===== config.mk =====
export PLATFORM = asap7
export DESIGN_NAME = sipo_rx
export DESIGN_NICKNAME = d
export VERILOG_FILES = /design/src/rtl/sipo_rx.sv
export SDC_FILE = /design/constraint.sdc
export NUM_CORES = 1
export LEC_CHECK = 0
export BUFFER_PORTS_ARGS = -buffer_cell BUFx3_ASAP7_75t_R
export CORE_ASPECT_RATIO = 1.25
export CORE_UTILIZATION = 35
export CORNER = TC
export DETAILED_ROUTE_END_ITERATION = 12
export SLEW_MARGIN = 20
export SYNTH_ARGS = -nofsm -noshare
export SYNTH_HDL_FRONTEND = slang
export SYNTH_SLANG_ARGS = --single-unit

===== constraint.sdc =====
# times in ps, capacitances in fF
create_clock -name sclk_i -period 760 [get_ports sclk_i]
set_input_delay 76 -clock sclk_i [delete_from_list [all_inputs] [get_ports sclk_i]]
set_output_delay 76 -clock sclk_i [all_outputs]
set_load 1 [all_outputs]

===== src/rtl/sipo_rx.sv =====
`default_nettype none
// ============================================================================
// Module   : sipo_rx
// Purpose  : Serial-in, parallel-out receiver. Assembles LSB-first bits into
//            bytes and queues completed bytes in a DEPTH-entry FIFO with a
//            valid/ready output handshake and a sticky overrun flag.
// Revision : 1.0 - initial release
// ============================================================================
module sipo_rx #(
  parameter int DEPTH = 4
) (
  input  logic                     sclk_i,
  input  logic                     rst_i,
  input  logic                     data_i,
  input  logic                     valid_i,
  output logic                     ready_o,
  input  logic                     flush_i,
  output logic [7:0]               data_o,
  output logic                     valid_o,
  input  logic                     ready_i,
  output logic [$clog2(DEPTH):0]   level_o,
  output logic                     overrun_o
);

  localparam int                c_AW       = $clog2(DEPTH);
  localparam logic [c_AW:0]     c_FULL     = (c_AW+1)'(DEPTH);
  localparam logic [c_AW:0]     c_LVL_ONE  = (c_AW+1)'(1);
  localparam logic [c_AW-1:0]   c_PTR_ONE  = c_AW'(1);
  localparam logic [2:0]        c_LAST_BIT = 3'd7;

  logic [2:0]      r_bitcnt;
  logic [7:0]      r_shift;
  logic [7:0]      r_mem [DEPTH];
  logic [c_AW-1:0] r_wptr;
  logic [c_AW-1:0] r_rptr;
  logic [c_AW:0]   r_level;
  logic            r_overrun;

  logic            w_valid;
  logic            w_pop;
  logic            w_full;
  logic            w_ready;
  logic            w_accept;
  logic            w_push;

  // Handshake decode: a stall only occurs when the byte about to complete has
  // nowhere to go, i.e. last bit pending, FIFO full and no pop freeing a slot.
  // Reset forces ready high so the port reads as an empty buffer.
  always_comb begin
    w_valid  = (r_level != '0);
    w_pop    = w_valid & ready_i;
    w_full   = (r_level == c_FULL);
    w_ready  = rst_i | ~((r_bitcnt == c_LAST_BIT) & w_full & ~w_pop);
    w_accept = valid_i & w_ready & ~flush_i;
    w_push   = w_accept & (r_bitcnt == c_LAST_BIT);
  end

  assign ready_o   = w_ready;
  assign valid_o   = w_valid;
  assign level_o   = r_level;
  assign overrun_o = r_overrun;
  // Masked so the output reads zero whenever nothing is buffered, without
  // needing to clear the storage array.
  assign data_o    = w_valid ? r_mem[r_rptr] : 8'h00;

  // Bit assembly: accepted bit k lands in shift position k; flush discards
  // the partial byte without touching buffered bytes.
  always_ff @(posedge sclk_i) begin
    if (rst_i) begin
      r_bitcnt <= '0;
      r_shift  <= '0;
    end else if (flush_i) begin
      r_bitcnt <= '0;
      r_shift  <= '0;
    end else if (w_accept) begin
      r_shift[r_bitcnt] <= data_i;
      r_bitcnt          <= r_bitcnt + 3'd1;
    end
  end

  // Byte storage: the completed byte is the 7 held bits plus the bit arriving
  // on this edge, written straight into the tail slot.
  always_ff @(posedge sclk_i) begin
    if (w_push) begin
      r_mem[r_wptr] <= {data_i, r_shift[6:0]};
    end
  end

  // FIFO pointers and occupancy; simultaneous push and pop keeps the level.
  always_ff @(posedge sclk_i) begin
    if (rst_i) begin
      r_wptr  <= '0;
      r_rptr  <= '0;
      r_level <= '0;
    end else begin
      if (w_push) begin
        r_wptr <= r_wptr + c_PTR_ONE;
      end
      if (w_pop) begin
        r_rptr <= r_rptr + c_PTR_ONE;
      end
      case ({w_push, w_pop})
        2'b10:   r_level <= r_level + c_LVL_ONE;
        2'b01:   r_level <= r_level - c_LVL_ONE;
        default: r_level <= r_level;
      endcase
    end
  end

  // Sticky overrun: a real bit (not one being flushed) offered while stalled.
  always_ff @(posedge sclk_i) begin
    if (rst_i) begin
      r_overrun <= 1'b0;
    end else if (valid_i & ~w_ready & ~flush_i) begin
      r_overrun <= 1'b1;
    end
  end

endmodule
`default_nettype wire


# Word-level counts from Yosys, hierarchy flattened
# Memory sizes are Yosys's and may differ from the RTL's. A register that Yosys moved wholly into a read port is not among the register bits.
# Cells that the tools add are included.
[totals]
regBits = 19
latchBits = 0
ram_bits = 32
mem_bits_ro = 0
inputBits = 6
output_inout_bits = 14
wordCells = 44
memories = 1
[memory_table]
columns = ["name", "depth", "word_bits", "rd", "rd_clocked_by_memory_dff", "wr", "line_no", "rtl"]
rows = [
  ["r_mem", 4, 8, 1, 1, 1, "33", "logic [7:0] r_mem [DEPTH];"],
]
[op_classes]
add_sub_neg = 5
multipliers = 0
div = 0
magnitude_cmp = 2
n_eq_ne = 4
shift = 0
muxes = 9
bitwise_logic = 13
n_reduce_logical = 4
[op_table]
columns = ["operator", "n"]
rows = [
  ["1-bit AND", 8],
  ["8-bit bitwise mux", 1],
  ["8-bit 2-to-1 mux", 1],
  ["3-bit by 1-bit adder with 3-bit output (second input constant)", 2],
  ["3-bit == test (second input constant)", 2],
  ["3-bit one-hot mux with 2 select lines", 1],
  ["2-bit by 1-bit adder with 2-bit output (second input constant)", 2],
  ["3-bit by 4-bit less-than comparator with 1-bit output (second input constant)", 1],
  ["2-bit 2-to-1 mux", 2],
  ["1-bit inverter", 4],
  ["1-bit demux with 3-bit select", 1],
  ["3-bit by 1-bit >= comparator with 1-bit output (second input constant)", 1],
  ["1-bit 2-to-1 mux", 3],
  ["3-bit nonzero test", 1],
  ["3-bit by 1-bit subtractor with 3-bit output (second input constant)", 1],
  ["2-bit by 1-bit == test with 1-bit output (second input constant)", 1],
  ["2-bit == test (second input constant)", 1],
  ["2-bit nonzero test", 1],
  ["2-bit OR reduction", 1],
  ["1-bit logical AND", 1],
  ["1-bit bitwise OR", 1],
]

# Longest topological paths before layout
# Gate-level depths: netlist of the first run.
[depth]
ltp_word = 11
ltp_mapped = 7
ltp_nobuf = 4

# Least setup slack after synthesis of the first run
# Ideal clock, no wire load.
[synth_timing]
path_type = "input-to-reg"
from = "in rst_i"
to = "reg r_overrun (netlist: overrun_o)"
setup_ps = 17.5
arrival_ps = 251.7
required_time_ps = 742.5
slack_ps = 490.7
stages = 6
n_path_buf = 2
cell_sequence = "BUFx3 > INVx2 > AND5x1 > BUFx2 > AND4x1 > OA21x2"
[synth_via]
elab_chain_len = 4
[synth_lines]
columns = ["element", "line_no", "rtl"]
rows = [
  ["from (decl)", "13", "input logic rst_i,"],
  ["1-bit bitwise OR", "53", "w_ready = rst_i | ~((r_bitcnt == c_LAST_BIT) & w_full & ~w_pop);"],
  ["1-bit inverter", "114", "end else if (valid_i & ~w_ready & ~flush_i) begin"],
  ["1-bit AND (2 in a row)", "114", ""],
  ["to (signal assigned)", "113", "r_overrun <= 1'b0;"],
  ["to (signal assigned)", "115", "r_overrun <= 1'b1;"],
  ["to (decl)", "37", "logic r_overrun;"],
]
# Several ways; a longest one is shown, not always the timed one.
# A chain may end at the register's enable or synchronous reset.

==> results of run 1 <==
cell type report:
| cell class | instances | area share |
|---|---|---|
| Inverter | 39 | 0.0409 |
| Tap cell | 86 | 0.0590 |
| Multi-Input combinational cell | 181 | 0.473 |
| Sequential cell | 52 | 0.357 |
| Clock buffer | 8 | 0.0244 |
| Timing Repair Buffer | 21 | 0.0460 |
per-stage QoR:
step           area [um2]  setup WS, ps   util  power [W]  hold WS, ps
2_1_floorplan        39.9           491      -  0.0000869         51.7
3_3_place_gp         41.1           384  0.373  0.0000876         53.3
3_5_place_dp         41.4           377  0.376  0.0000877         53.9
4_1_cts              42.5           368  0.385   0.000135         34.0
5_1_grt              42.5           358  0.385   0.000138         32.6
6_report             42.5           369  0.385   0.000135         35.2
power groups by stage:
stage / registers, W / clock network, W / logic (W)
floorplan: 0.0000840 / 0 / 0.00000287
global placement: 0.0000841 / 0 / 0.00000350
detailed placement: 0.0000841 / 0 / 0.00000353
CTS: 0.0000806 / 0.0000513 / 0.00000354
global route: 0.0000806 / 0.0000536 / 0.00000375
finish: 0.0000806 / 0.0000506 / 0.00000351
synthesized netlist by cell type:
cell type / instances / area share
AND2x2: 2 / 0.0044
AND3x1: 5 / 0.011
AND4x1: 6 / 0.015
AND5x1: 27 / 0.079
AO21x1: 5 / 0.011
AO31x2: 1 / 0.0058
AOI211x1: 2 / 0.0088
AOI21x1: 25 / 0.073
BUFx2: 16 / 0.029
BUFx3: 6 / 0.013
BUFx4f: 3 / 0.0088
BUFx6f: 6 / 0.022
DFFHQNx1: 52 / 0.38
INVx1: 37 / 0.041
INVx2: 2 / 0.0029
NAND2x1: 30 / 0.066
NAND3x1: 1 / 0.0040
NOR2x1: 4 / 0.0088
NOR3x1: 2 / 0.0080
OA211x2: 26 / 0.076
OA21x2: 18 / 0.046
OA221x2: 1 / 0.0058
OA31x2: 2 / 0.011
OR3x1: 2 / 0.0044
OR3x2: 1 / 0.0026
OR4x1: 5 / 0.013
OR4x2: 1 / 0.0029
OR5x1: 11 / 0.032
OR5x2: 2 / 0.0066
XNOR2x2: 2 / 0.0080
flip-flops by register name, summed over array words and instances, names as in the netlist, named ones only:
signal     count
r_rptr         2
level_o        3
r_bitcnt       3
r_wptr         2
overrun_o      1
r_shift        7
r_mem         32
path summary, 6_finish.rpt:
check | end | slack (ps) | cells past startpoint
hold reg to reg | r_mem[2][0] | 53 | 1
setup reg to reg | r_mem[3][2] | 410 | 4
hold / removal | flip-flop | 35 | 2
setup / recovery | data_o[2] | 369 | 6
cells by family (layout without fill, tap and decap cells):
group | after synthesis | count (layout) | share of synthesized area
flip-flops | 52 | 52 | 0.380
AND/OR/NAND/NOR | 99 | 99 | 0.258
buffers and inverters | 70 | 68 | 0.117
XOR/XNOR | 2 | 2 | 0.00804
AO/OA/AOI/OAI | 80 | 80 | 0.238
worst max-delay path, stage by stage (launching register included):
cell	delay (ps)
DFFHQNx1	98
BUFx6f	38
BUFx6f	25
NAND2x1	10
OA211x2	36
OA21x2	25
BUFx3	18
metal layers:
layer / up-vias / GRT usage / wire length [um]
M5: 0 / 0.0135 / 11
M7: - / 0 / 0
M6: 0 / 0 / 0
M1: 1100 / - / -
M3: 109 / 0.118 / 385
M2: 1461 / 0.131 / 287
M4: 13 / 0.0156 / 55
==> summary.md, run 1 <==
| Metric | Value |
|---|---|
| Max Transition Viols Final | 0 |
| Register area | ~15 um2 |
| CTS Sinks | 52 |
| Multi-input logic area | 20.1 um2 |
| Worst reg2reg startpoint | r_bitcnt[0] |
| WP data required | 684 ps |
| Fin crit period | 391 ps |
| Drt drc | 0 |
| GRT Total Usage | 0.0575 |
| FP Rows | between 40 and 50 |
| Crit-path max FO | 14 |
| CTS Root Cell | BUFx4 |
| Synth-to-layout area growth | 6.47% |
| Core Area | 110 um2 |
| Clock Pin Slew Worst Setup and Hold Paths | 28 ps |
| Gpl congestion | 0.530 |
| Hold path startpoint | rst_i |
| Die area | 161 um2 |
| Final hold viol count | 0 |
| Vias in the first global route | 2,401 |
| Clock power frac | 0.376 |
| Most frequent cells in the layout | DFFHQNx1, INVx1, NAND2x1, AND5x1, OA211x2 |
| CTS H-tree lvls | 2 |
| Status | finished clean |
| Clock skew after layout | 3.24 ps |
| Initial DRT Pass Iterations | 3 |
| Commonest non-fill, non-tap cell in the layout | DFFHQNx1 |
| Internal Power | 0.000107 W |
| CP startpoint kind | flip-flop |
| Die W | about 12 um |
| Antenna-violating nets left | 0 |
| HP Class | input port to flip-flop |
| Port Buf Inserts | 19 |
| Drt total wl | 739 um |
| Setup_tns | 0 ps |
| Skew-Pair Late Insertion Delay | between 50 and 60 ps |
| Synth unique cells | 30 |
| Endpoints failing setup | 0 |
| Cell area after synthesis | 39.9 um2 |
| Power Dens Cells | 3170 nW/um2 |
| Post-CTS Hold Fix Bufs | 0 |
| Worst-Margin Slew | 218 ps |
| Switching share of power | 0.206 |
| P_sw | between 0.00002 and 0.00003 W |
| Avg Vias per Cell | 6.93 |
| Initial core utilization | 0.362 |
| Fill cells | around 560 |
| Number of top-level pins | 20 |
| Highest Clock Rate | 2560 MHz |
| Synthesis-stage register bit count | 52 |
| CTS tree | built |
| Max-Cap Viols | 0 |
| Final worst path period share | 0.514 |
| Syn Nets | 309 |
| Max Root-Sink Buffers | 2 |
| Drt wl/cell | ~1.9 um |
| Cts bufs inserted | 5 |
| Initial DRC Count | 65 |
| Number of inserted diodes | 0 |
| YS warnings | 1 |
| Worst EP arrival | 315 ps |
| Worst IR Drop VDD | 0.841 mV |
| Setup Buffers After CTS | 0 |
| Sequential Power Share | 0.598 |
| Share of cells above drive strength 1 | 0.289 |
| Fin nets | between 300 and 400 |
| Gr ovfl total | 0 |
| Non-Filler Instances | 387 |
| Largest net degree at the start of global routing | 34 |
| Worst setup EP type | primary output |
| Sequential area share after synthesis | 0.380 |
| Relative slew slack | 0.317 |
| Vias after detailed routing | 2,683 |
| Worst Path Class, Setup | flip-flop to primary output |
| First-pass GRT wire length | about 1200 um |
| RSZ-0062 raised after global routing | false |
| Dpl cells | 379 |
| Leak pwr | 40.9 nW |
| Average size of a mapped cell | about 0.13 um2 |
| CTS resizes | 0 |
| Die H | 13.9 um |
| Post-DP HPWL | roughly 550 um |
| Combinational share of power | 0.026 |
| Syn Inst Count | around 300 |
No activity file was read; power rests on OpenSTA's default activity.
==> inputs of run 2 (changes only) <==
clock period = 400 ps   (was 760 ps; I/O delays follow)
==> run 2 against run 1 <==
Sequential share of layout area rose by 0.26 points. Non-clock buffer count increased by 4. Worst hold slack lost 20 ps. Largest cell class unchanged. Die area unchanged. Count of clock-buffer cells in the layout down 3. Utilization shrank 0.28 points. Critical path type unchanged. Power grew 68%. Sequential power rose by 90%. Routed wire length increased by 3.4%. Via count up 1.1%. Register-to-register slack got worse by 300 ps. Combinational power grew 98%.
==> summary.md, run 2 (synthesis results as in run 1) <==
| Metric | Value |
|---|---|
| Initial core utilization | 0.362 (unchanged) |
| Fill cells | 555 (was 556) |
| Commonest non-fill, non-tap cell in the layout | DFFHQNx1 (unchanged) |
| Clock skew after layout | 4.07 ps (was 3.24 ps) |
| WP data required | 360 ps (was 684 ps) |
| Final hold viol count | 0 (unchanged) |
| Synth-to-layout area growth | 5.70% (was 6.47%) |
| Die H | 13.9 um (unchanged) |
| Endpoints failing setup | 0 (unchanged) |
| Fin crit period | 316 ps |
| CP startpoint kind | flip-flop (unchanged) |
| CTS tree | built (unchanged) |
| Max Transition Viols Final | 0 (unchanged) |
| Status | finished clean (unchanged) |
| Vias in the first global route | 2,451 (was 2,401) |
| Highest Clock Rate | 3160 MHz |
| Gpl congestion | 0.550 (was 0.530) |
| Post-DP HPWL | 552 um (was 545 um) |
| Worst Path Class, Setup | flip-flop to primary output (unchanged) |
| Cts bufs inserted | 5 (unchanged) |
| Avg Vias per Cell | 6.99 (was 6.93) |
| Max reg flops | 32 (unchanged) |
| Antenna-violating nets left | 0 (unchanged) |
| Core Area | 110 um2 (unchanged) |
| Port Buf Inserts | 19 (unchanged) |
| Final worst path period share | 0.790 |
| CP top delay family | flip-flops (unchanged) |
| Number of top-level pins | 20 (unchanged) |
| HP Class | input port to flip-flop (unchanged) |
| Share of cells above drive strength 1 | 0.291 (was 0.289) |
| Clock Pin Slew Worst Setup and Hold Paths | 26 ps (was 28 ps) |
| RSZ-0062 raised after global routing | false (unchanged) |
| FP Rows | 43 (unchanged) |
| GRT Total Usage | 0.0579 (was 0.0575) |
| Design Power | 0.000227 W (was 0.000135 W) |
| First-pass GRT wire length | 1210 um (about the same) |
| Crit-path max FO | 12 (was 14) |
| Max Root-Sink Buffers | 2 (unchanged) |
| Initial DRC Count | 95 (was 65) |
| Initial DRT Pass Iterations | 4 (was 3) |
| Drt drc | 0 (unchanged) |
| Number of inserted diodes | 0 (unchanged) |
| Leak pwr | 40.4 nW (was 40.9 nW) |
| CTS Root Cell | BUFx4 (unchanged) |
| Drt wl/cell | 1.97 um (was 1.91 um) |
| Multi-input logic area | 20.1 um2 (unchanged) |
| Die W | 11.5 um (unchanged) |
| Max-Cap Viols | 0 (unchanged) |
| CTS H-tree lvls | 2 (unchanged) |
| Setup_tns | 0 ps (unchanged) |
| Final core utilization | 0.382 (was 0.385) |
| Slowest CP cell | DFFHQNx1 (unchanged) |
| Placement Cell Area | 41.6 um2 (was 41.4 um2) |
| Biggest regs | r_mem (32), r_shift (7) (unchanged) |
| Crit path largest cell delay | 82 ps (was 98 ps) |
| CP Buf/Inv Count | 1 (was 3) |
| Largest net degree at the start of global routing | 33 (was 34) |
| Worst setup EP type | primary output (unchanged) |
| Reg with most FFs | r_mem (unchanged) |
| Register area | 15.2 um2 (unchanged) |
| Drt total wl | 764 um (was 739 um) |
| Relative slew slack | 0.632 (was 0.317) |
| CTS Sinks | 52 (unchanged) |
| Die area | 161 um2 (unchanged) |
| Fin nets | 310 (was 306) |
| Worst EP arrival | 276 ps (was 315 ps) |
| Power Dens Cells | 5380 nW/um2 (was 3170 nW/um2) |
| Skew-Pair Late Insertion Delay | 58 ps (about the same) |
| CTS resizes | 0 (unchanged) |
| Worst-Margin Slew | 118 ps (was 218 ps) |
| Vias after detailed routing | 2,713 (was 2,683) |
| Worst IR Drop VDD | 1.68 mV (was 0.841 mV) |
| Hold WS | 15.3 ps (was 35.2 ps) |
| Finished Cell Area | 42.2 um2 (was 42.5 um2) |
| Most frequent cells in the layout | DFFHQNx1, INVx1, NAND2x1, AND5x1, OA211x2 (unchanged) |
| Setup Buffers After CTS | 0 (unchanged) |
| Gr ovfl total | 0 (unchanged) |
| CP Cell Sequence | NAND3x1, OA21x2, BUFx3 (was BUFx6f, BUFx6f, NAND2x1, OA211x2, OA21x2, BUFx3) |
## run 2: routing by layer
metal / part of all wire / GRT usage / wire [um]
M7: 0 / 0 / 0
M6: 0 / 0 / 0
M5: 0.027 / 0.0171 / 21
M4: 0.051 / 0.0166 / 39
M3: 0.51 / 0.122 / 393
M2: 0.41 / 0.125 / 311
## run 2: per-stage QoR
stage | worst slack [ps] | cells
2_1_floorplan | 151 | 303
3_3_place_gp | 114 | 382
3_5_place_dp | 111 | 382
4_1_cts | 84.1 | 388
5_1_grt | 73.7 | 388
6_report | 84.0 | 388
## run 2: cell type report
type / instances / area share
clock buffer: 5 / 0.0121
sequential: 52 / 0.360
multi-input combinational: 181 / 0.476
inverter: 39 / 0.0411
tap: 86 / 0.0595
timing repair buffer: 25 / 0.0515
## run 2: worst min-delay path: stages
cell and delay (ps):
BUFx2 13, BUFx3 22, NOR2x1 13
## run 2: where the power goes
part / internal [W] / switching, W
sequential: 0.000153 / 0.000000427
clock: 0.0000230 / 0.0000435
combinational: 0.00000230 / 0.00000461
## run 2: path summary, 6_finish.rpt
path	startpoint	cells after the start	slack [ps]	endpoint
min reg2reg	r_mem[2][4]	1	53	r_mem[2][4]
max reg2reg	r_bitcnt[0]	4	106	r_mem[2][3]
min	rst_i	3	15	flip-flop
max	level_o[1]	3	84	data_o[0]
## run 2: what timing repair did
item / in CTS / in global routing
setup endpoints to repair: 0 / 0
hold endpoints to repair: 3 / 0
hold buffers: 1 / 0
